Note: the PDK is modified. The flow below ran on ASAP7 with modified .lib files, in which the cells' delays, pin capacitances and power were randomly rescaled. The results are therefore not those of the original ASAP7. The other PDK files (.lef, .gds, wire RC) are unchanged.

`src/rtl/seq_det_pkg.sv`:
```
// Shared definitions for the serial pattern detector run controller.
//   state_t       : run-controller FSM encoding
//   N/CW/TW_DEF   : default pattern length, match-count width, timeout width
//   fill_width()  : width of a fill counter that saturates at n
package seq_det_pkg;

    typedef enum logic [1:0] {
        IDLE  = 2'd0,
        ARMED = 2'd1,
        DONE  = 2'd2
    } state_t;

    localparam int unsigned N_DEF  = 4;
    localparam int unsigned CW_DEF = 8;
    localparam int unsigned TW_DEF = 16;

    function automatic int unsigned fill_width(input int unsigned n);
        return $clog2(n + 1);
    endfunction

    localparam int unsigned FILL_W_DEF = $clog2(N_DEF + 1);

endpackage

```
`src/rtl/seq_det_core.sv`:
```
// Shift history, warm-up fill counter and pattern compare.
//   clk, rstn : clock, async active-low reset
//   clr       : clear history and fill (run start)
//   en        : sample bit_i into the history
//   bit_i     : serial data bit
//   pattern   : pattern to match, MSB oldest
//   match_o   : the history/fill about to be registered form a match
module seq_det_core
    import seq_det_pkg::*;
#(
    parameter int unsigned N = N_DEF
) (
    input  logic         clk,
    input  logic         rstn,
    input  logic         clr,
    input  logic         en,
    input  logic         bit_i,
    input  logic [N-1:0] pattern,
    output logic         match_o
);

    localparam int unsigned FW = fill_width(N);

    logic [N-1:0]  hist_q, hist_d;
    logic [FW-1:0] fill_q, fill_d;

    always_comb begin
        hist_d = hist_q;
        fill_d = fill_q;
        if (clr) begin
            hist_d = '0;
            fill_d = '0;
        end else if (en) begin
            hist_d = {hist_q[N-2:0], bit_i};
            if (fill_q != FW'(N)) begin
                fill_d = fill_q + FW'(1);
            end
        end
    end

    // Fill gate keeps a reset history of zeros from matching an all-zero
    // pattern before N real bits have been seen.
    assign match_o = en && !clr && (hist_d == pattern) && (fill_d == FW'(N));

    always_ff @(posedge clk or negedge rstn) begin
        if (!rstn) begin
            hist_q <= '0;
            fill_q <= '0;
        end else begin
            hist_q <= hist_d;
            fill_q <= fill_d;
        end
    end

endmodule

```
`src/rtl/seq_det_ctrl.sv`:
```
// Run controller for a programmable N-bit serial pattern detector.
//   clk, rstn        : clock, async active-low reset
//   cfg_valid/ready  : config handshake (accepted only in IDLE)
//   cfg_pattern      : pattern, MSB oldest
//   cfg_count        : matches needed to finish (0 = unlimited)
//   cfg_timeout      : run length in cycles (0 = none)
//   start, abort     : arm request, cancel current run
//   xin_valid, xin   : qualified serial bit stream
//   det_o            : one-cycle pulse per match
//   match_cnt        : matches in the current or last run
//   busy             : run in progress
//   done_o           : one-cycle end-of-run pulse
//   timeout_o        : last run ended by timeout
module seq_det_ctrl
    import seq_det_pkg::*;
#(
    parameter int unsigned N  = N_DEF,
    parameter int unsigned CW = CW_DEF,
    parameter int unsigned TW = TW_DEF
) (
    input  logic          clk,
    input  logic          rstn,
    input  logic          cfg_valid,
    output logic          cfg_ready,
    input  logic [N-1:0]  cfg_pattern,
    input  logic [CW-1:0] cfg_count,
    input  logic [TW-1:0] cfg_timeout,
    input  logic          start,
    input  logic          abort,
    input  logic          xin_valid,
    input  logic          xin,
    output logic          det_o,
    output logic [CW-1:0] match_cnt,
    output logic          busy,
    output logic          done_o,
    output logic          timeout_o
);

    state_t        state_q, state_d;
    logic [N-1:0]  pat_q, pat_d;
    logic [CW-1:0] cnt_cfg_q, cnt_cfg_d;
    logic [TW-1:0] tmo_cfg_q, tmo_cfg_d;
    logic [TW-1:0] timer_q, timer_d;
    logic [CW-1:0] match_cnt_q, match_cnt_d;
    logic          det_q, det_d;
    logic          done_q, done_d;
    logic          timeout_q, timeout_d;

    logic core_clr;
    logic core_en;
    logic core_match;
    logic hit;
    logic reach;
    logic expire;

    seq_det_core #(
        .N(N)
    ) u_core (
        .clk     (clk),
        .rstn    (rstn),
        .clr     (core_clr),
        .en      (core_en),
        .bit_i   (xin),
        .pattern (pat_q),
        .match_o (core_match)
    );

    always_comb begin
        state_d     = state_q;
        pat_d       = pat_q;
        cnt_cfg_d   = cnt_cfg_q;
        tmo_cfg_d   = tmo_cfg_q;
        timer_d     = timer_q;
        match_cnt_d = match_cnt_q;
        timeout_d   = timeout_q;
        det_d       = 1'b0;
        done_d      = 1'b0;
        core_clr    = 1'b0;
        core_en     = 1'b0;
        hit         = 1'b0;
        reach       = 1'b0;
        expire      = 1'b0;

        unique case (state_q)
            IDLE: begin
                if (cfg_valid) begin
                    pat_d     = cfg_pattern;
                    cnt_cfg_d = cfg_count;
                    tmo_cfg_d = cfg_timeout;
                end
                if (start) begin
                    state_d     = ARMED;
                    core_clr    = 1'b1;
                    match_cnt_d = '0;
                    timer_d     = '0;
                    timeout_d   = 1'b0;
                end
            end
            ARMED: begin
                core_en = xin_valid;
                timer_d = timer_q + TW'(1);
                // abort suppresses the match of a bit sampled on the same edge
                hit     = core_match && !abort;
                if (hit && (match_cnt_q != '1)) begin
                    match_cnt_d = match_cnt_q + CW'(1);
                end
                reach  = hit && (cnt_cfg_q != '0) && (match_cnt_d == cnt_cfg_q);
                expire = (tmo_cfg_q != '0) && (timer_q == tmo_cfg_q - TW'(1));
                det_d  = hit;
                if (abort) begin
                    state_d = IDLE;
                end else if (reach || expire) begin
                    state_d   = DONE;
                    done_d    = 1'b1;
                    // reaching the target wins over a coincident expiry
                    timeout_d = !reach;
                end
            end
            DONE: begin
                state_d = IDLE;
            end
            default: begin
                state_d = IDLE;
            end
        endcase
    end

    always_ff @(posedge clk or negedge rstn) begin
        if (!rstn) begin
            state_q     <= IDLE;
            pat_q       <= '0;
            cnt_cfg_q   <= '0;
            tmo_cfg_q   <= '0;
            timer_q     <= '0;
            match_cnt_q <= '0;
            det_q       <= 1'b0;
            done_q      <= 1'b0;
            timeout_q   <= 1'b0;
        end else begin
            state_q     <= state_d;
            pat_q       <= pat_d;
            cnt_cfg_q   <= cnt_cfg_d;
            tmo_cfg_q   <= tmo_cfg_d;
            timer_q     <= timer_d;
            match_cnt_q <= match_cnt_d;
            det_q       <= det_d;
            done_q      <= done_d;
            timeout_q   <= timeout_d;
        end
    end

    assign cfg_ready = (state_q == IDLE);
    assign busy      = (state_q != IDLE);
    assign det_o     = det_q;
    assign done_o    = done_q;
    assign match_cnt = match_cnt_q;
    assign timeout_o = timeout_q;

endmodule

```
`config.mk`:
```
export PLATFORM = asap7
export DESIGN_NAME = seq_det_ctrl
export DESIGN_NICKNAME = d
export VERILOG_FILES = /design/src/rtl/seq_det_pkg.sv /design/src/rtl/seq_det_core.sv /design/src/rtl/seq_det_ctrl.sv
export SDC_FILE = /design/constraint.sdc
export NUM_CORES = 1
export LEC_CHECK = 0
export BC_NLDM_LIB_FILES = /design/modified/asap7sc7p5t_AO_RVT_FF_nldm_211120.lib /design/modified/asap7sc7p5t_INVBUF_RVT_FF_nldm_220122.lib /design/modified/asap7sc7p5t_OA_RVT_FF_nldm_211120.lib /design/modified/asap7sc7p5t_SIMPLE_RVT_FF_nldm_211120.lib /design/modified/asap7sc7p5t_SEQ_RVT_FF_nldm_220123.lib
export BUFFER_PORTS_ARGS = -buffer_cell BUFx2_ASAP7_75t_R
export CAP_MARGIN = 15
export CORE_MARGIN = 1.5
export CORE_UTILIZATION = 50
export CORNER = BC
export DETAILED_ROUTE_END_ITERATION = 12
export PLACE_DENSITY_LB_ADDON = 0.25
export SETUP_SLACK_MARGIN = 30.0
export SLEW_MARGIN = 40
export SYNTH_ARGS = -nofsm -noshare
export SYNTH_HDL_FRONTEND = slang
export SYNTH_SLANG_ARGS = --single-unit
```
`constraint.sdc`:
```
# times in ps, capacitances in fF
create_clock -name clk -period 260 [get_ports clk]
set_input_delay 39 -clock clk [delete_from_list [all_inputs] [get_ports clk]]
set_output_delay 39 -clock clk [all_outputs]
set_load 2 [all_outputs]
```
`asap7_excerpts/config.mk`:
```
# From asap7/config.mk (excerpt)
# A value set with ?= is a default, which the design's own settings replace.
export DONT_USE_CELLS          = *x1p*_ASAP7* *xp*_ASAP7*
export DONT_USE_CELLS          += SDF* ICG*
export PLACE_DENSITY ?= 0.60
export MIN_ROUTING_LAYER       ?= M2
export MIN_CLK_ROUTING_LAYER   ?= M4
export MAX_ROUTING_LAYER       ?= M7
```
`asap7_excerpts/tech.lef`:
```
# From asap7/lef/asap7_tech_1x_201209.lef (excerpt)
LAYER M1
  TYPE ROUTING ;
  DIRECTION VERTICAL ;
  PITCH 0.036 ;
  WIDTH 0.018 ;
END M1
LAYER M2
  TYPE ROUTING ;
  DIRECTION HORIZONTAL ;
  WIDTH 0.018 ;
  PITCH 0.045 0.036 ;
END M2
LAYER M3
  TYPE ROUTING ;
  DIRECTION VERTICAL ;
  PITCH 0.036 ;
  WIDTH 0.018 ;
END M3
LAYER M4
  TYPE ROUTING ;
  DIRECTION HORIZONTAL ;
  PITCH 0.048 ;
  WIDTH 0.024 ;
END M4
LAYER M5
  TYPE ROUTING ;
  DIRECTION VERTICAL ;
  PITCH 0.048 ;
  WIDTH 0.024 ;
END M5
LAYER M6
  TYPE ROUTING ;
  DIRECTION HORIZONTAL ;
  PITCH 0.064 ;
  WIDTH 0.032 ;
END M6
LAYER M7
  TYPE ROUTING ;
  DIRECTION VERTICAL ;
  PITCH 0.064 ;
  WIDTH 0.032 ;
  TYPE ROUTING ;
  DIRECTION VERTICAL ;
END M7
# From asap7/lef/asap7sc7p5t_28_R_1x_220121a.lef (excerpt)
SITE asap7sc7p5t
  CLASS CORE ;
  SIZE 0.054 BY 0.270 ;
END asap7sc7p5t
```
`asap7_excerpts/setRC.tcl`:
```
# From asap7/setRC.tcl (excerpt)
# Resistance in kohm and capacitance in fF, per um of wire. Final timing uses extracted values instead.
set_layer_rc -layer M2 -resistance 4.62311E-02 -capacitance 1.84542E-01
set_layer_rc -layer M3 -resistance 3.63251E-02 -capacitance 1.53955E-01
set_layer_rc -layer M4 -resistance 2.03083E-02 -capacitance 1.89434E-01
set_layer_rc -layer M5 -resistance 1.93005E-02 -capacitance 1.71593E-01
set_layer_rc -layer M6 -resistance 1.18619E-02 -capacitance 1.76146E-01
set_layer_rc -layer M7 -resistance 1.25311E-02 -capacitance 1.47030E-01
set_wire_rc -signal -resistance 3.23151E-02 -capacitance 1.73323E-01
set_wire_rc -clock -resistance 5.13971E-02 -capacitance 1.44549E-01
```
`asap7_excerpts/modified/cells.lib`:
```
/* modified .lib: these are not the original PDK's values */
/* An excerpt, not the whole library; the values are the modified ones that the flow read. It holds,
   for a selection of cell families, the type with the most instances after synthesis (run 1). Some
   cells of the worst setup path after synthesis (run 1) are included. Some of that path's arcs have
   their delay table, with only the index points near the path's slews and loads. Of an arc's
   conditions, only those that set its delay on the path are kept. Further tables are examples, with
   their first few index points only. Units and nominal conditions, the same in each file, are given
   once. Other cells, attributes and tables are omitted. */
/* /design/modified/asap7sc7p5t_AO_RVT_FF_nldm_211120.lib (modified) */
library (asap7sc7p5t_AO_RVT_FF_nldm_211120) {
  delay_model : table_lookup;
  capacitive_load_unit (1,ff);
  leakage_power_unit : "1pW";
  time_unit : "1ps";
  voltage_unit : "1V";
  nom_voltage : 0.77;
  lu_table_template (delay_template_7x7_x1) {
    variable_1 : input_net_transition;
    variable_2 : total_output_net_capacitance;
  }
  power_lut_template (power_template_7x7_x1) {
    variable_1 : input_transition_time;
    variable_2 : total_output_net_capacitance;
  }
  cell (AO21x1_ASAP7_75t_R) {
    area : 0.08748;
    leakage_power () {
      value : 86.1159;
    }
    pin (Y) {
      direction : output;
      function : "(A1 * A2) + (B)";
      internal_power () {
        related_pin : "B";
        when : "(!A1 * !A2)";
        rise_power (power_template_7x7_x1) {
          index_1 ("5, 10, 20");
          index_2 ("0.72, 1.44, 2.88");
          values ( \
            "0.129546, 0.13564, 0.140925", \
            "0.123325, 0.12834, 0.133811", \
            "0.119683, 0.124229, 0.130006" \
          );
        }
      }
    }
    pin (A1) {
      direction : input;
      capacitance : 0.564207;
    }
    pin (A2) {
      direction : input;
      capacitance : 0.577097;
    }
    pin (B) {
      direction : input;
      capacitance : 0.577361;
    }
  }
  cell (AO21x2_ASAP7_75t_R) {
    area : 0.10206;
    pin (Y) {
      direction : output;
      function : "(A1 * A2) + (B)";
      timing () {
        related_pin : "A1";
        timing_sense : positive_unate;
        timing_type : combinational;
        cell_fall (delay_template_7x7_x1) {
          index_1 ("5, 10");
          index_2 ("1.44, 2.88");
          values ( \
            "11.701, 13.3696", \
            "12.6413, 14.3073" \
          );
        }
      }
    }
    pin (A1) {
      direction : input;
      capacitance : 0.563868;
    }
    pin (A2) {
      direction : input;
      capacitance : 0.578358;
    }
    pin (B) {
      direction : input;
      capacitance : 0.578588;
    }
  }
}
/* /design/modified/asap7sc7p5t_INVBUF_RVT_FF_nldm_220122.lib (modified) */
library (asap7sc7p5t_INVBUF_RVT_FF_nldm_211120) {
  lu_table_template (delay_template_7x7_x1) {
    variable_1 : input_net_transition;
    variable_2 : total_output_net_capacitance;
  }
  cell (BUFx2_ASAP7_75t_R) {
    area : 0.0729;
    leakage_power () {
      value : 80.8901;
    }
    pin (Y) {
      direction : output;
      function : "A";
    }
    pin (A) {
      direction : input;
      capacitance : 0.536649;
    }
  }
  cell (BUFx6f_ASAP7_75t_R) {
    area : 0.1458;
    pin (Y) {
      direction : output;
      function : "A";
      timing () {
        related_pin : "A";
        timing_sense : positive_unate;
        timing_type : combinational;
        cell_rise (delay_template_7x7_x1) {
          index_1 ("5, 10");
          index_2 ("2.88, 5.76, 11.52");
          values ( \
            "6.03698, 6.95428, 8.54053", \
            "6.88781, 7.80046, 9.37294" \
          );
        }
      }
    }
    pin (A) {
      direction : input;
      capacitance : 1.23984;
    }
  }
  cell (INVx1_ASAP7_75t_R) {
    area : 0.04374;
    leakage_power () {
      value : 40.1179;
    }
    pin (Y) {
      direction : output;
      function : "!A";
    }
    pin (A) {
      direction : input;
      capacitance : 0.574321;
    }
  }
  cell (INVx3_ASAP7_75t_R) {
    area : 0.0729;
    pin (Y) {
      direction : output;
      function : "!A";
      timing () {
        related_pin : "A";
        timing_sense : negative_unate;
        timing_type : combinational;
        cell_rise (delay_template_7x7_x1) {
          index_1 ("10, 20, 40");
          index_2 ("2.88, 5.76");
          values ( \
            "5.57781, 7.66408", \
            "7.29245, 10.0292", \
            "9.74897, 13.4316" \
          );
        }
      }
    }
    pin (A) {
      direction : input;
      capacitance : 1.64594;
    }
  }
}
/* /design/modified/asap7sc7p5t_OA_RVT_FF_nldm_211120.lib (modified) */
library (asap7sc7p5t_OA_RVT_FF_nldm_211120) {
  lu_table_template (delay_template_7x7_x1) {
    variable_1 : input_net_transition;
    variable_2 : total_output_net_capacitance;
  }
  cell (OA21x2_ASAP7_75t_R) {
    area : 0.10206;
    leakage_power () {
      value : 85.243;
    }
    pin (Y) {
      direction : output;
      function : "(A1 * B) + (A2 * B)";
      timing () {
        related_pin : "A2";
        timing_sense : positive_unate;
        timing_type : combinational;
        cell_rise (delay_template_7x7_x1) {
          index_1 ("10, 20");
          index_2 ("1.44, 2.88, 5.76");
          values ( \
            "8.62815, 9.94843, 12.2188", \
            "10.0458, 11.3626, 13.634" \
          );
        }
      }
    }
    pin (A1) {
      direction : input;
      capacitance : 0.729661;
    }
    pin (A2) {
      direction : input;
      capacitance : 0.765218;
    }
    pin (B) {
      direction : input;
      capacitance : 0.750859;
    }
  }
}
/* /design/modified/asap7sc7p5t_SIMPLE_RVT_FF_nldm_211120.lib (modified) */
library (asap7sc7p5t_SIMPLE_RVT_FF_nldm_250407) {
  lu_table_template (delay_template_7x7) {
    variable_1 : input_net_transition;
    variable_2 : total_output_net_capacitance;
  }
  power_lut_template (power_template_7x7) {
    variable_1 : input_transition_time;
    variable_2 : total_output_net_capacitance;
  }
  cell (AND3x1_ASAP7_75t_R) {
    area : 0.08748;
    cell_leakage_power : 54.1651;
    leakage_power () {
      value : 54.1651;
    }
    pin (Y) {
      direction : output;
      function : "(A * B * C)";
    }
    pin (A) {
      direction : input;
      capacitance : 0.627189;
    }
    pin (B) {
      direction : input;
      capacitance : 0.587949;
    }
    pin (C) {
      direction : input;
      capacitance : 0.6196;
    }
  }
  cell (AND5x2_ASAP7_75t_R) {
    area : 0.2916;
    pin (Y) {
      direction : output;
      function : "(A * B * C * D * E)";
      timing () {
        related_pin : "E";
        timing_sense : positive_unate;
        timing_type : combinational;
        cell_rise (delay_template_7x7) {
          index_1 ("5, 10, 20");
          index_2 ("5.76, 11.52");
          values ( \
            "33.7463, 42.2878", \
            "34.5145, 43.0593", \
            "35.6731, 44.2176" \
          );
        }
      }
    }
    pin (A) {
      direction : input;
      capacitance : 1.04316;
    }
    pin (B) {
      direction : input;
      capacitance : 0.997056;
    }
    pin (C) {
      direction : input;
      capacitance : 1.02757;
    }
    pin (D) {
      direction : input;
      capacitance : 0.995606;
    }
    pin (E) {
      direction : input;
      capacitance : 0.984355;
    }
  }
  cell (NAND2x1_ASAP7_75t_R) {
    area : 0.08748;
    cell_leakage_power : 65.7205;
    leakage_power () {
      value : 65.7205;
    }
    pin (Y) {
      direction : output;
      function : "(!A) + (!B)";
      timing () {
        related_pin : "A";
        timing_sense : negative_unate;
        timing_type : combinational;
        cell_rise (delay_template_7x7) {
          index_1 ("5, 10");
          index_2 ("0.72, 1.44, 2.88");
          values ( \
            "4.18767, 5.26889, 7.37062", \
            "5.07275, 6.16043, 8.27647" \
          );
        }
      }
    }
    pin (A) {
      direction : input;
      capacitance : 1.13293;
    }
    pin (B) {
      direction : input;
      capacitance : 1.13458;
    }
  }
  cell (NOR2x1_ASAP7_75t_R) {
    area : 0.08748;
    cell_leakage_power : 52.2951;
    leakage_power () {
      value : 52.2951;
    }
    pin (Y) {
      direction : output;
      function : "(!A * !B)";
      timing () {
        related_pin : "B";
        timing_sense : negative_unate;
        timing_type : combinational;
        cell_fall (delay_template_7x7) {
          index_1 ("10, 20, 40");
          index_2 ("0.72, 1.44, 2.88");
          values ( \
            "6.31343, 8.07436, 11.1955", \
            "7.84116, 10.1696, 13.8932", \
            "9.89342, 12.92, 17.8066" \
          );
        }
      }
      internal_power () {
        related_pin : "B";
        rise_power (power_template_7x7) {
          index_1 ("5, 10, 20");
          index_2 ("0.72, 1.44, 2.88");
          values ( \
            "0.606088, 0.620095, 0.63136", \
            "0.590515, 0.602131, 0.617439", \
            "0.587763, 0.593657, 0.603419" \
          );
        }
      }
    }
    pin (A) {
      direction : input;
      capacitance : 1.07855;
    }
    pin (B) {
      direction : input;
      capacitance : 1.09315;
    }
  }
  cell (OR3x1_ASAP7_75t_R) {
    area : 0.08748;
    cell_leakage_power : 52.4208;
    leakage_power () {
      value : 52.4208;
    }
    pin (Y) {
      direction : output;
      function : "(A) + (B) + (C)";
      timing () {
        related_pin : "A";
        timing_sense : positive_unate;
        timing_type : combinational;
        cell_rise (delay_template_7x7) {
          index_1 ("5, 10, 20");
          index_2 ("0.72, 1.44");
          values ( \
            "5.19248, 6.27437", \
            "5.92394, 7.00721", \
            "6.92307, 8.02194" \
          );
        }
      }
    }
    pin (A) {
      direction : input;
      capacitance : 0.607936;
    }
    pin (B) {
      direction : input;
      capacitance : 0.570264;
    }
    pin (C) {
      direction : input;
      capacitance : 0.601029;
    }
  }
  cell (TIEHIx1_ASAP7_75t_R) {
    area : 0.04374;
    cell_leakage_power : 0.683228;
    leakage_power () {
      value : 0.683228;
    }
    pin (H) {
      direction : output;
      function : "1";
    }
  }
  cell (XNOR2x1_ASAP7_75t_R) {
    area : 0.17496;
    pin (Y) {
      direction : output;
      function : "(A * B) + (!A * !B)";
      timing () {
        related_pin : "A";
        timing_sense : positive_unate;
        timing_type : combinational;
        when : "B";
        cell_rise (delay_template_7x7) {
          index_1 ("10, 20");
          index_2 ("0.72, 1.44, 2.88");
          values ( \
            "11.898, 12.9877, 14.8407", \
            "13.9162, 15.0084, 16.8776" \
          );
        }
      }
    }
    pin (A) {
      direction : input;
      capacitance : 1.3786;
    }
    pin (B) {
      direction : input;
      capacitance : 1.39338;
    }
  }
  cell (XNOR2x2_ASAP7_75t_R) {
    area : 0.16038;
    cell_leakage_power : 191.413;
    leakage_power () {
      value : 191.413;
    }
    pin (Y) {
      direction : output;
      function : "(A * B) + (!A * !B)";
    }
    pin (A) {
      direction : input;
      capacitance : 0.887437;
    }
    pin (B) {
      direction : input;
      capacitance : 0.831759;
    }
  }
}
/* /design/modified/asap7sc7p5t_SEQ_RVT_FF_nldm_220123.lib (modified) */
library (asap7sc7p5t_SEQ_RVT_FF_nldm_220123) {
  lu_table_template (delay_template_7x7) {
    variable_1 : input_net_transition;
    variable_2 : total_output_net_capacitance;
  }
  power_lut_template (passive_power_template_7x1) {
    variable_1 : input_transition_time;
  }
  cell (DFFASRHQNx1_ASAP7_75t_R) {
    area : 0.37908;
    leakage_power () {
      value : 158.257;
    }
    pin (QN) {
      direction : output;
      function : "IQN";
      timing () {
        related_pin : "CLK";
        timing_sense : non_unate;
        timing_type : rising_edge;
        cell_fall (delay_template_7x7) {
          index_1 ("5, 10");
          index_2 ("5.76, 11.52");
          values ( \
            "42.8563, 54.6635", \
            "44.0229, 55.8297" \
          );
        }
      }
    }
    pin (CLK) {
      direction : input;
      capacitance : 0.543404;
      internal_power () {
        when : "(!D * !RESETN * !SETN * !QN)";
        rise_power (passive_power_template_7x1) {
          index_1 ("5, 10");
          values ( \
            "0.344535, 0.33955" \
          );
        }
      }
    }
    pin (D) {
      direction : input;
      capacitance : 0.673303;
    }
    pin (RESETN) {
      direction : input;
      capacitance : 0.867142;
    }
    pin (SETN) {
      direction : input;
      capacitance : 1.25762;
    }
    ff (IQN,IQNN) {
      clear : "!SETN";
      clocked_on : "CLK";
      next_state : "!D";
      preset : "!RESETN";
    }
  }
}
```
(results with the modified .lib)
# ---- Word-level counts from Yosys, hierarchy flattened
# Cells that the tools add are included.
dict set report word_totals {
  inputBits 35
  regBits 64
}
dict set report classes {
  muxes 26
  eq_ne 11
  n_reduce_logical 21
  add_sub_neg 4
}
# op n
set op_table {}
lappend op_table {{$pmux 16 s2} 1}
lappend op_table {{$mux 8} 3}
lappend op_table {{$add 16x1->16 const B} 1}
lappend op_table {{$eq 16x16->1} 1}
lappend op_table {{$mux 16} 1}
lappend op_table {{$pmux 8 s2} 1}
lappend op_table {{$reduce_bool 16->1} 1}
lappend op_table {{$sub 16x1->16 const B} 1}
lappend op_table {{$mux 1} 10}
lappend op_table {{$mux 3} 3}
lappend op_table {{$add 8x1->8 const B} 1}
lappend op_table {{$eq 8x8->1} 1}
lappend op_table {{$logic_and 1x1->1} 8}
lappend op_table {{$mux 4} 2}
lappend op_table {{$ne 8x8->1 const B} 1}
lappend op_table {{$reduce_bool 8->1} 1}
lappend op_table {{$mux 2} 3}
lappend op_table {{$ne 3x3->1 const B} 2}
lappend op_table {{$reduce_and 2->1} 3}
lappend op_table {{$eq 4x4->1} 1}
lappend op_table {{$ne 2x2->1 const B} 2}
lappend op_table {{$pmux 2 s2} 1}
lappend op_table {{$reduce_and 4->1} 1}
lappend op_table {{$reduce_bool 2->1} 2}
lappend op_table {{8 further kinds} 10}

# ---- Depth between registers and ports, before layout
# Gate-level depths: netlist (run 1).
dict set report depth {
  ltp_word 17
  ltp_mapped 12
  mapped_depth_nobuf 10
}

# ---- Hierarchy
# A second synthesis (run 1) with hierarchy kept.
dict set report hier_totals {
  hier_cells 420
  area_unflattened_um2 58.889
}
# mod area_per_inst_um2 instances seq_area_each_um2 cells_each
set by_module_without_submodules {}
lappend by_module_without_submodules {seq_det_ctrl 52.298 1 21.608 379}
lappend by_module_without_submodules {seq_det_core 6.590 1 2.654 41}

# ---- Worst setup path before layout (run 1)
# No wires, ideal clock.
dict set report synth_path {
  kind {register to register}
  start {register state_q[0]}
  end {register state_q[0]}
  setup_slack_ps 40.4
  period_less_slack_ps 219.6
  n_path_buf 1
  stages_incl_launch_ff 12
  setup_time_ps 3.6
  arrival_time_ps 216.0
  path_cell_list {DFFASRHQNx1 INVx3 OA21x2 BUFx6f OA22x2 XNOR2x2 AND5x2 AND5x2 XNOR2x1 AND5x2 NOR2x1 AO21x2}
}
dict set report synth_between {
  elab_chain_cells 16
  word_cells_on_any_way 26
  classes_between {6 x eq/ne; 9 x mux; 11 x reduce/logical}
}
# item line
set synth_lines {}
lappend synth_lines {{from (decl)} seq_det_ctrl.sv:39} ;# state_t state_q, state_d;
lappend synth_lines {{from (signal assigned)} seq_det_ctrl.sv:140} ;# state_q <= state_d;
lappend synth_lines {{$eq 2x1->1} seq_det_ctrl.sv:84} ;# unique case (state_q)
lappend synth_lines {{$mux 1} seq_det_ctrl.sv:84}
lappend synth_lines {{$mux 4} seq_det_core.sv:33} ;# end else if (en) begin
lappend synth_lines {{$mux 4} seq_det_core.sv:30} ;# if (clr) begin
lappend synth_lines {{$eq 4x4->1} seq_det_core.sv:43} ;# assign match_o = en && !clr && (hist_d == pattern) && (fill_d == FW'(N));
lappend synth_lines {{$logic_and 1x1->1 (2 in series)} seq_det_core.sv:43}
lappend synth_lines {{$logic_and 1x1->1} seq_det_ctrl.sv:103} ;# hit = core_match && !abort;
lappend synth_lines {{$logic_and 1x1->1} seq_det_ctrl.sv:104} ;# if (hit && (match_cnt_q != '1)) begin
lappend synth_lines {{$mux 8} seq_det_ctrl.sv:104}
lappend synth_lines {{$mux 8} seq_det_ctrl.sv:84}
lappend synth_lines {{$eq 8x8->1} seq_det_ctrl.sv:107} ;# reach = hit && (cnt_cfg_q != '0) && (match_cnt_d == cnt_cfg_q);
lappend synth_lines {{$logic_and 1x1->1} seq_det_ctrl.sv:107}
lappend synth_lines {{$logic_or 1x1->1} seq_det_ctrl.sv:112} ;# end else if (reach || expire) begin
lappend synth_lines {{$ne 3x3->1 (no line)} --}
lappend synth_lines {{$reduce_and 2->1 (no line)} --}
# Several ways; a longest one is shown, not always the timed one. The select of a mux whose other input is x is not followed.
# A chain may end at the register's enable or synchronous reset.

# ---- Worst setup path after layout (run 1)
dict set report layout_path {
  start {register tmo_cfg_q[3]}
  end {register timeout_q (netlist: timeout_o)}
}
dict set report layout_between {
  elab_chain_cells 6
  word_cells_on_any_way 7
  classes_between {1 x add/sub; 2 x eq/ne; 4 x reduce/logical}
}
# item line
set layout_lines {}
lappend layout_lines {{from (decl)} seq_det_ctrl.sv:42} ;# logic [TW-1:0] tmo_cfg_q, tmo_cfg_d;
lappend layout_lines {{from (signal assigned)} seq_det_ctrl.sv:143} ;# tmo_cfg_q <= tmo_cfg_d;
lappend layout_lines {{$sub 16x1->16} seq_det_ctrl.sv:108} ;# expire = (tmo_cfg_q != '0) && (timer_q == tmo_cfg_q - TW'(1));
lappend layout_lines {{$eq 16x16->1} seq_det_ctrl.sv:108}
lappend layout_lines {{$logic_and 1x1->1 (*)} seq_det_ctrl.sv:108}
lappend layout_lines {{$logic_or 1x1->1 (*)} seq_det_ctrl.sv:112}
lappend layout_lines {{$ne 2x2->1 (no line) (*)} --}
lappend layout_lines {{$reduce_and 4->1 (no line) (*)} --}
lappend layout_lines {{to (signal assigned)} seq_det_ctrl.sv:148} ;# timeout_q <= timeout_d;
lappend layout_lines {{to (decl)} seq_det_ctrl.sv:47} ;# logic timeout_q, timeout_d;
# Every way passes the cells marked *; elsewhere a longest branch is shown, timed or not.

# ---- Cells and area after synthesis (run 1), for the excerpt's cell types
# cell_type n total_area_um2
set synth_cells_by_type {}
lappend synth_cells_by_type {DFFASRHQNx1 64 24.261}
lappend synth_cells_by_type {AO21x1 50 4.374}
lappend synth_cells_by_type {INVx1 45 1.968}
lappend synth_cells_by_type {NOR2x1 43 3.762}
lappend synth_cells_by_type {BUFx2 23 1.677}
lappend synth_cells_by_type {OA21x2 20 2.041}
lappend synth_cells_by_type {AND3x1 19 1.662}
lappend synth_cells_by_type {OR3x1 17 1.487}
lappend synth_cells_by_type {NAND2x1 15 1.312}
lappend synth_cells_by_type {XNOR2x2 14 2.245}
lappend synth_cells_by_type {AND5x2 4 1.166}
lappend synth_cells_by_type {XNOR2x1 3 0.525}
lappend synth_cells_by_type {BUFx6f 1 0.146}
lappend synth_cells_by_type {AO21x2 1 0.102}
lappend synth_cells_by_type {INVx3 1 0.073}
lappend synth_cells_by_type {TIEHIx1 1 0.044}
lappend synth_cells_by_type {{types not in the excerpt (26)} 110 13.705}
lappend synth_cells_by_type {total 431 60.551}

# ---- Cell delays on the worst setup path before layout (run 1)
# No wires, ideal clock.
dict set report synth_launch {
  kind {register to register}
  launch_clk_at_ps 0.0
}
# cell_type pins edge_in_out input_transition_ps output_load_fF cell_delay_ps out_arrival_ps
set synth_path_arcs {}
lappend synth_path_arcs {DFFASRHQNx1 {CLK to QN} {rise to fall} 0.0 5.81 41.8 41.8}
lappend synth_path_arcs {INVx3 {A to Y} {fall to rise} 30.9 3.72 9.6 51.4}
lappend synth_path_arcs {OA21x2 {A2 to Y} {rise to rise} 11.6 1.24 8.7 60.0}
lappend synth_path_arcs {BUFx6f {A to Y} {rise to rise} 4.2 8.20 7.5 67.5}
lappend synth_path_arcs {OA22x2 {A2 to Y} {rise to rise} 6.2 1.41 8.6 76.1}
lappend synth_path_arcs {XNOR2x2 {B to Y} {rise to rise} 4.6 1.59 15.5 91.6}
lappend synth_path_arcs {AND5x2 {E to Y} {rise to rise} 7.2 5.70 34.0 125.6}
lappend synth_path_arcs {AND5x2 {C to Y} {rise to rise} 23.1 1.34 28.8 154.4}
lappend synth_path_arcs {XNOR2x1 {A to Y} {rise to rise} 11.3 0.98 12.6 166.9}
lappend synth_path_arcs {AND5x2 {E to Y} {rise to rise} 9.8 3.19 30.7 197.6}
lappend synth_path_arcs {NOR2x1 {B to Y} {rise to fall} 16.3 0.56 6.8 204.4}
lappend synth_path_arcs {AO21x2 {A1 to Y} {fall to fall} 9.2 0.67 11.6 216.0}
dict set report synth_path_end {
  arrival_time_ps 216.0
  required_time_ps 256.4
  setup_slack_ps 40.4
}

(results with the modified .lib)
==> qor.yml, run 1 <==
outcome: "completed"
cts_max_path_buffers: 2
yosysTopAreaCell: "DFFASRHQNx1"
holdCritPathClass: "in2reg"
yosys.area_share.adder_pct: 0
clkSlewWorstSetupHoldPaths_ps: 9
cts_resized: 0
drv_slew: 0
arrival_ps: 236
worstReg2RegStart: "tmo_cfg_q[3]$_DFFE_PN0P_"
die_y_um: 14.0
portBuffers: 47
gr-total-overflow: 0
path_class: "reg2reg"
critPathBufInv: 0
worst_pin_slew_ps: 154
slowest_delay_ps: 35
grt_start_max_net_pins: 65
timing.fmax_mhz: 4480
maxSlewHeadroom_pct: 51.7
crit_required_ps: 273
period_minus_slack_ps: 223
crit_top_cell: "AND4x2"
final.setup.tns_ps: 0
syn_area_sq_um: 60.6
yosys.area_share.simple_pct: 24.4
final_area_sq_um: 69.0
grt_pass1_wl_mm: 1.89
firstDrtPassIters: 3
irDropWorstVdd_mv: 7.40
worstSetupStartpoint: "tmo_cfg_q[3]$_DFFE_PN0P_"
grt_util_all_layers_pct: 7.28
synth_top_area_share_pct: 40.1
ys_ff_latch: 64
synth-xor-area-share_pct: 7.49
crit_path_end_kind: "register"
die_area_sq_um: 196
synth_compound_area_share_pct: 20.8
hp-start: "cfg_timeout[15]"
routed_wl_mm: 1.14
first_iter_violations: 165
layout.nets: 571
power_density_nw_per_um2: 14600
cts_sinks: 64
wl_per_cell_um: 1.84
leakagePower_uw: 0.0313
placed_area_sq_um: 67.4
drive_gt1_share_pct: 29.6
hpwlAfterDp_um: 828
cts_tree: "built"
synth_common_cells: "DFFASRHQNx1, AO21x1, INVx1, NOR2x1, BUFx2"
total_power_uw: 1010
fin_crit_sh_pct: 85.9
yosysMostFrequentCell: "DFFASRHQNx1"
detail-route-antenna-nets: 0
core.rowCount: 40
diodes: 0
cts_made_buffers: 9
h-tree-depth: 3
critPathTopFamily: "simple AND/OR/NAND/NOR gates"
yosysUniqueCellTypes: 42
seq_area_frac_synth_pct: 40.1
clk_latency_ps: 24
timing.final.hold_violations: 0
cp_cell_sequence: "AND4x2 > AND5x2 > AND4x2 > XNOR2x1 > AND3x1 > AND4x2 > NAND2x1 > AO21x1 > NAND2x1"
ys_top_cells_by_area: "DFFASRHQNx1, AO21x1, NOR2x1"
syn_to_final_growth_pct: 14.0
root_buffer: "BUFx4"
rsz0062_at_grt: "no"
crit_path_start_kind: "register"
ioPinCount: 48
num_vias: 4217
avgSynthCellArea_sq_um: 0.140
die_w_um: 14.0
slowest_stage: "DFFASRHQNx1"
start_util_pct: 51.1
vias_per_cell: 6.82
grt_pass1_vias: 3894
critPathMaxFanout: 6
core_region_area_sq_um: 118
async_flop_share_pct: 100
netlist_instances: 431
drc: 0
yosysWarningCount: 1
place.gp.congestion: 0.543
cap_violations: 0
setup_viol: 0
synth_comb_area_leader: "simple AND/OR/NAND/NOR gates"
ys.flop_type: "DFFASRHQNx1"
clock_skew_ps: 1.83
## registers in the layout, summed over array words and instances, names as in the netlist
| name | flops |
|---|---|
| det_o | 1 |
| cnt_cfg_q | 8 |
| match_cnt | 8 |
| timeout_o | 1 |
| timer_q | 16 |
| state_q | 2 |
| u_core.hist_q | 4 |
| tmo_cfg_q | 16 |
| pat_q | 4 |
| u_core.fill_q | 3 |
| done_o | 1 |
## worst paths after layout
path | end | slack (ps) | cells after the start
hold / removal | tmo_cfg_q[15]$_DFFE_PN0P_ | 21 | 2
setup / recovery | timeout_o$_DFFE_PN0P_ | 37 | 9
max in group asynchronous | u_core.hist_q[0]$_DFF_PN0_ | 188 | 1
min in group asynchronous | timer_q[11]$_DFFE_PN0P_ | 33 | 1
setup reg to reg | timeout_o$_DFFE_PN0P_ | 37 | 9
hold reg to reg | match_cnt[7]$_DFFE_PN0P_ | 30 | 1
## metal layers
metal,part of all wire (%),GRT usage [%],wire length (um)
M7,0,0,0
M4,9.1,2.22,103
M2,38,16.9,436
M6,0,0,0
M5,4.0,2.58,46
M3,48,14.1,550
## placed cells by master, fill, tap and decap left out, types with 6 or more instances in the layout
cell type,Yosys,final
INVx1,45,45
AND3x1,19,19
BUFx4,0,10
XOR2x2,11,11
OAI21x1,14,14
AO21x1,50,50
AND2x2,10,10
NOR2x1,43,43
BUFx3,0,9
OR4x1,9,9
AND4x1,11,11
TIEHIx1,1,64
BUFx2,23,47
DFFASRHQNx1,64,64
XNOR2x2,14,14
OA21x2,20,20
NAND2x1,15,15
AOI21x1,6,6
OR3x1,17,17
OA22x2,10,10
## where the power goes
group,switching (uW),internal [uW],total [uW],leakage (uW)
registers,75.5,356,432,0.00574
clock network,130,68.5,198,0.000848
logic,196,184,381,0.0248
## what timing repair did
| item | CTS | global route |
|---|---|---|
| setup buffers | 3 | 1 |
| pin swaps | 1 | 0 |
| hold buffers | 0 | 0 |
| endpoints found under the setup margin | 1 | 1 |
| endpoints found under the hold margin | 0 | 0 |
## logic make-up after synthesis
logic type	after synthesis
flops	64
buf+inv	74
simple gates	148
other cells	1
xor+xnor	28
compound gates	116
## cell type report
type | instances | area, sq um
Fill cell | 673 | 49.4
Clock inverter | 3 | 0.190
Tap cell | 80 | 2.33
Tie cell | 64 | 2.80
Timing Repair Buffer | 57 | 4.36
Multi-Input combinational cell | 292 | 31.9
Inverter | 48 | 2.16
Sequential cell | 64 | 24.3
Clock buffer | 10 | 1.02
## per-stage QoR
step	hold WS (ps)	utilization, %	worst slack (ps)	cells
after global routing	19.2	58.3	30.6	618
after CTS	20.1	58.2	34.7	617
after global placement	29.9	57.0	34.7	601
after detailed placement	30.3	57.0	30.6	601
final	20.6	58.3	36.5	618
after floorplan	26.2	-	40.4	494
No activity file was read; power rests on OpenSTA's default activity.
==> run 2, diff against run 1 <==
--- a/config.mk
+++ b/config.mk
@@ -6,7 +6,7 @@
 export NUM_CORES = 1
 export LEC_CHECK = 0
 export BC_NLDM_LIB_FILES = /design/modified/asap7sc7p5t_AO_RVT_FF_nldm_211120.lib /design/modified/asap7sc7p5t_INVBUF_RVT_FF_nldm_220122.lib /design/modified/asap7sc7p5t_OA_RVT_FF_nldm_211120.lib /design/modified/asap7sc7p5t_SIMPLE_RVT_FF_nldm_211120.lib /design/modified/asap7sc7p5t_SEQ_RVT_FF_nldm_220123.lib
-export BUFFER_PORTS_ARGS = -buffer_cell BUFx2_ASAP7_75t_R
+export BUFFER_PORTS_ARGS = -buffer_cell BUFx4_ASAP7_75t_R
 export CAP_MARGIN = 15
 export CORE_MARGIN = 1.5
 export CORE_UTILIZATION = 50
(results with the modified .lib)
==> qor.yml, run 2 (synthesis gave the netlist of run 1 again) <==
h-tree-depth: 3
power_density_nw_per_um2: 14700
vias_per_cell: 6.83
grt_pass1_vias: 3896
wl_per_cell_um: 1.86
arrival_ps: 242
rsz0062_at_grt: "yes"
largestRegisters: "timer_q (16), tmo_cfg_q (16)"
irDropWorstVdd_mv: 7.10
crit_path_start_kind: "register"
die_w_um: 14.0
start_util_pct: 51.1
critPathMaxFanout: 6
portBuffers: 47
cts_tree: "built"
clock_skew_ps: 2.10
cts_max_path_buffers: 2
die_area_sq_um: 196
final_area_sq_um: 70.9
outcome: "completed"
grt_start_max_net_pins: 65
routed_wl_mm: 1.16
die_y_um: 14.0
firstDrtPassIters: 4
crit_required_ps: 273
place.gp.congestion: 0.584
final.setup.tns_ps: 0
layout.nets: 575
syn_to_final_growth_pct: 17.1
timing.fmax_mhz: 4380
hpwlAfterDp_um: 871
ctsHoldBuffers: 0
num_vias: 4263
cts_made_buffers: 9
cap_violations: 0
core.rowCount: 40
worst_pin_slew_ps: 97.5
grt_pass1_wl_mm: 1.89
cts_sinks: 64
maxSlewHeadroom_pct: 69.5
drive_gt1_share_pct: 30.3
grt_util_all_layers_pct: 7.38
clk_latency_ps: 25
holdCritPathClass: "in2async"
detail-route-antenna-nets: 0
mostFrequentLayoutCells: "DFFASRHQNx1, TIEHIx1, BUFx4, AO21x1, INVx1"
path_class: "reg2reg"
root_buffer: "BUFx4"
core_region_area_sq_um: 118
period_minus_slack_ps: 228
leakagePower_uw: 0.0333
placed_area_sq_um: 68.9
drc: 0
first_iter_violations: 96
gr-total-overflow: 0
drv_slew: 0
diodes: 0
fin_crit_sh_pct: 87.8
crit_path_end_kind: "register"
clkSlewWorstSetupHoldPaths_ps: 9
ioPinCount: 48
timing.final.hold_violations: 0
setup_viol: 0
r2r_cells: 9
run 2: timing repair:
| item | 4_1_cts | 5_1_grt |
|---|---|---|
| setup endpoints to repair | 1 | 2 |
| setup buffers | 0 | 7 |
| pin swaps | 1 | 0 |
| resized for setup | 0 | 0 |
run 2: per-layer routing:
metal | wire (um) | vias to the layer above | track usage, % | part of all wire [%]
M1 | - | 1629 | - | -
M2 | 438 | 2356 | 17.1 | 38
M3 | 586 | 232 | 14.7 | 50
M4 | 93 | 46 | 1.99 | 8.0
M5 | 43 | 0 | 2.36 | 3.7
M6 | 0 | 0 | 0 | 0
M7 | 0 | - | 0 | 0
run 2: power breakdown:
group / leakage (uW) / switching [uW] / total [uW] / internal, uW
clock: 0.00101 / 140 / 213 / 72.9
sequential: 0.00574 / 77.7 / 434 / 356
combinational: 0.0265 / 197 / 393 / 196
run 2: cell type report:
class | count | area [sq um]
tie | 64 | 2.80
tap | 80 | 2.33
clock buffer | 10 | 1.02
sequential | 64 | 24.3
fill | 659 | 47.5
clock inverter | 5 | 0.365
timing repair buffer | 61 | 6.08
inverter | 48 | 2.16
multi-input combinational | 292 | 31.9
run 2: final timing paths:
kind / endpoint / start / slack (ps)
worst max-delay path: timeout_o$_DFFE_PN0P_ / tmo_cfg_q[0]$_DFFE_PN0P_ / 32
worst min-delay path: tmo_cfg_q[12]$_DFFE_PN0P_ / rstn / 18
worst max register to register: timeout_o$_DFFE_PN0P_ / tmo_cfg_q[0]$_DFFE_PN0P_ / 32
worst min register to register: match_cnt[7]$_DFFE_PN0P_ / match_cnt[7]$_DFFE_PN0P_ / 30
max in group asynchronous: u_core.hist_q[0]$_DFF_PN0_ / rstn / 212
min in group clk: tmo_cfg_q[15]$_DFFE_PN0P_ / cfg_timeout[15] / 23
run 2: stage by stage:
stage / hold slack [ps] / total power, uW / util, % / instances / worst slack [ps]
3_3_place_gp: 29.9 / 814 / 58.2 / 602 / 34.8
6_report: 18.2 / 1040 / 59.9 / 624 / 31.7
5_1_grt: 19.9 / 1080 / 59.9 / 624 / 28.4
4_1_cts: 22.5 / 1030 / 59.4 / 617 / 30.1
3_5_place_dp: 29.9 / 821 / 58.2 / 602 / 31.4
2_1_floorplan: 26.2 / 761 / - / 494 / 40.4
run 2: worst max-delay path, stage by stage, from the launching register on:
cell	delay, ps
DFFASRHQNx1	39
AND4x2	33
AND5x2	33
AND4x2	29
XNOR2x1	13
AND3x1	17
AND4x2	31
NAND2x1	4
AO21x1	10
NAND2x1	4
==> run 3, diff against run 2 <==
--- a/config.mk
+++ b/config.mk
@@ -13,6 +13,7 @@
 export CORNER = BC
 export DETAILED_ROUTE_END_ITERATION = 12
 export PLACE_DENSITY_LB_ADDON = 0.25
+export REMOVE_ABC_BUFFERS = 1
 export SETUP_SLACK_MARGIN = 30.0
 export SLEW_MARGIN = 40
 export SYNTH_ARGS = -nofsm -noshare
(results with the modified .lib)
==> qor.yml, run 3 (synthesis gave the netlist of run 1 again) <==
cap_violations: 0
worstSetupStartpoint: "tmo_cfg_q[1]$_DFFE_PN0P_"
crit_top_cell: "AND4x2"
ioPinCount: 48
worst_pin_slew_ps: 131
outcome: "completed"
grt_util_all_layers_pct: 7.08
crit_required_ps: 274
fill_cells: 628
core.rowCount: 40
p_int_uw: 633
fin_crit_sh_pct: 86.4
dp_cells: 600
core_region_area_sq_um: 118
ctsHoldBuffers: 0
clock_skew_ps: 2.07
drive_gt1_share_pct: 30.1
layout.nets: 572
grt_start_max_net_pins: 65
vias_per_cell: 6.67
final.setup.tns_ps: 0
final_area_sq_um: 70.7
crit_path_end_kind: "register"
routed_wl_mm: 1.11
critPathTopFamily: "simple AND/OR/NAND/NOR gates"
hpwlAfterDp_um: 836
holdCritPathClass: "in2async"
worstReg2RegStart: "tmo_cfg_q[1]$_DFFE_PN0P_"
clkSlewWorstSetupHoldPaths_ps: 9
gr-total-overflow: 0
period_minus_slack_ps: 225
cp-endpoint: "timeout_o$_DFFE_PN0P_"
maxSlewHeadroom_pct: 59.1
drc: 0
cts_made_buffers: 9
critPathMaxFanout: 6
leakagePower_uw: 0.0331
finalNonFillerCells: 622
die_area_sq_um: 196
path_class: "reg2reg"
worstReg2RegEnd: "timeout_o$_DFFE_PN0P_"
clk_latency_ps: 25
firstDrtPassIters: 4
timing.final.hold_violations: 0
cts_sinks: 64
arrival_ps: 238
syn_to_final_growth_pct: 16.8
cp_cell_sequence: "AND4x2 > AND5x2 > AND4x2 > XNOR2x1 > AND3x1 > AND4x2 > NAND2x1 > AO21x1 > NAND2x1"
power_density_nw_per_um2: 14800
crit_path_start_kind: "register"
rsz0062_at_grt: "no"
place.gp.congestion: 0.517
largestRegisters: "timer_q (16), tmo_cfg_q (16)"
critPathBufInv: 0
slowest_stage: "DFFASRHQNx1"
start_util_pct: 51.1
timing.fmax_mhz: 4450
placed_area_sq_um: 68.7
mostFrequentLayoutCells: "DFFASRHQNx1, TIEHIx1, BUFx4, AO21x1, INVx1"
irDropWorstVdd_mv: 6.30
path_depth: 9
grt_pass1_vias: 3995
r2r_cells: 9
drv_slew: 0
ff2ff_setup_slack_ps: 35
root_buffer: "BUFx4"
die_y_um: 14.0
p_comb_share_pct: 36.7
diodes: 0
p_sw_uw: 413
swShare_pct: 39.5
total_power_uw: 1050
portBuffers: 47
detail-route-antenna-nets: 0
slowest_delay_ps: 37
first_iter_violations: 147
cts_max_path_buffers: 2
grt_pass1_wl_mm: 1.83
num_vias: 4147
setup_viol: 0
wl_per_cell_um: 1.79
seq_power_share_pct: 41.7
pwr-share-clk_pct: 21.6
cts_tree: "built"
h-tree-depth: 3
cts_resized: 0
die_w_um: 14.0
run 3: cell types whose count changed in the layout (fill, tap and decap cells not counted), sizes merged:
cell  before  now
INV       53   52
BUF       71   70
run 3: power groups by stage:
stage | registers [uW] | clock network (uW) | logic (uW)
finish | 436 | 226 | 384
global route | 442 | 241 | 403
CTS | 440 | 230 | 374
detailed placement | 445 | 0 | 373
global placement | 443 | 0 | 367
floorplan | 436 | 0 | 312
run 3: area by class of cell:
class / count / area, sq um / area share (%)
Sequential cell: 64 / 24.3 / 34.3
Tap cell: 80 / 2.33 / 3.30
Clock inverter: 4 / 0.306 / 0.433
Inverter: 48 / 2.16 / 3.05
Timing Repair Buffer: 58 / 5.76 / 8.14
Clock buffer: 12 / 1.22 / 1.73
Tie cell: 64 / 2.80 / 3.96
Multi-Input combinational cell: 292 / 31.9 / 45.1
run 3: routing by layer:
| layer | vias to the layer above | track usage (%) | wire [um] |
|---|---|---|---|
| M7 | - | 0 | 0 |
| M6 | 0 | 0 | 0 |
| M5 | 0 | 2.09 | 30 |
| M4 | 33 | 2.52 | 88 |
| M3 | 184 | 15.2 | 580 |
| M2 | 2305 | 14.7 | 413 |
| M1 | 1625 | - | - |
run 3: stage by stage:
stage	utilization (%)	setup slack, ps	hold slack (ps)
2_1_floorplan	-	22.4	26.2
3_3_place_gp	58.0	35.0	31.2
3_5_place_dp	58.0	33.1	30.6
4_1_cts	59.3	31.8	22.5
5_1_grt	59.7	30.1	20.7
6_report	59.7	35.3	17.3
run 3: how the worst min path moves through the flow:
stage,endpoint,slack [ps],cells after the start
2_1_floorplan,cnt_cfg_q[0]$_DFFE_PN0P_,26,0
3_3_place_gp,match_cnt[7]$_DFFE_PN0P_,31,1
3_5_place_dp,match_cnt[7]$_DFFE_PN0P_,31,1
4_1_cts,pat_q[3]$_DFFE_PN0P_,23,2
5_1_grt,tmo_cfg_q[11]$_DFFE_PN0P_,21,1
6_report,tmo_cfg_q[11]$_DFFE_PN0P_,17,1
run 3: repair_timing:
item | in CTS | in global routing
setup buffers | 0 | 6
setup endpoints to repair | 0 | 2
endpoints found under the hold margin | 0 | 0
run 3: worst register-to-register path, stage by stage (launching register included):
cell and delay, ps:
DFFASRHQNx1 37, AND4x2 34, AND5x2 34, AND4x2 30
XNOR2x1 13, AND3x1 16, AND4x2 31, NAND2x1 5
AO21x1 10, NAND2x1 4
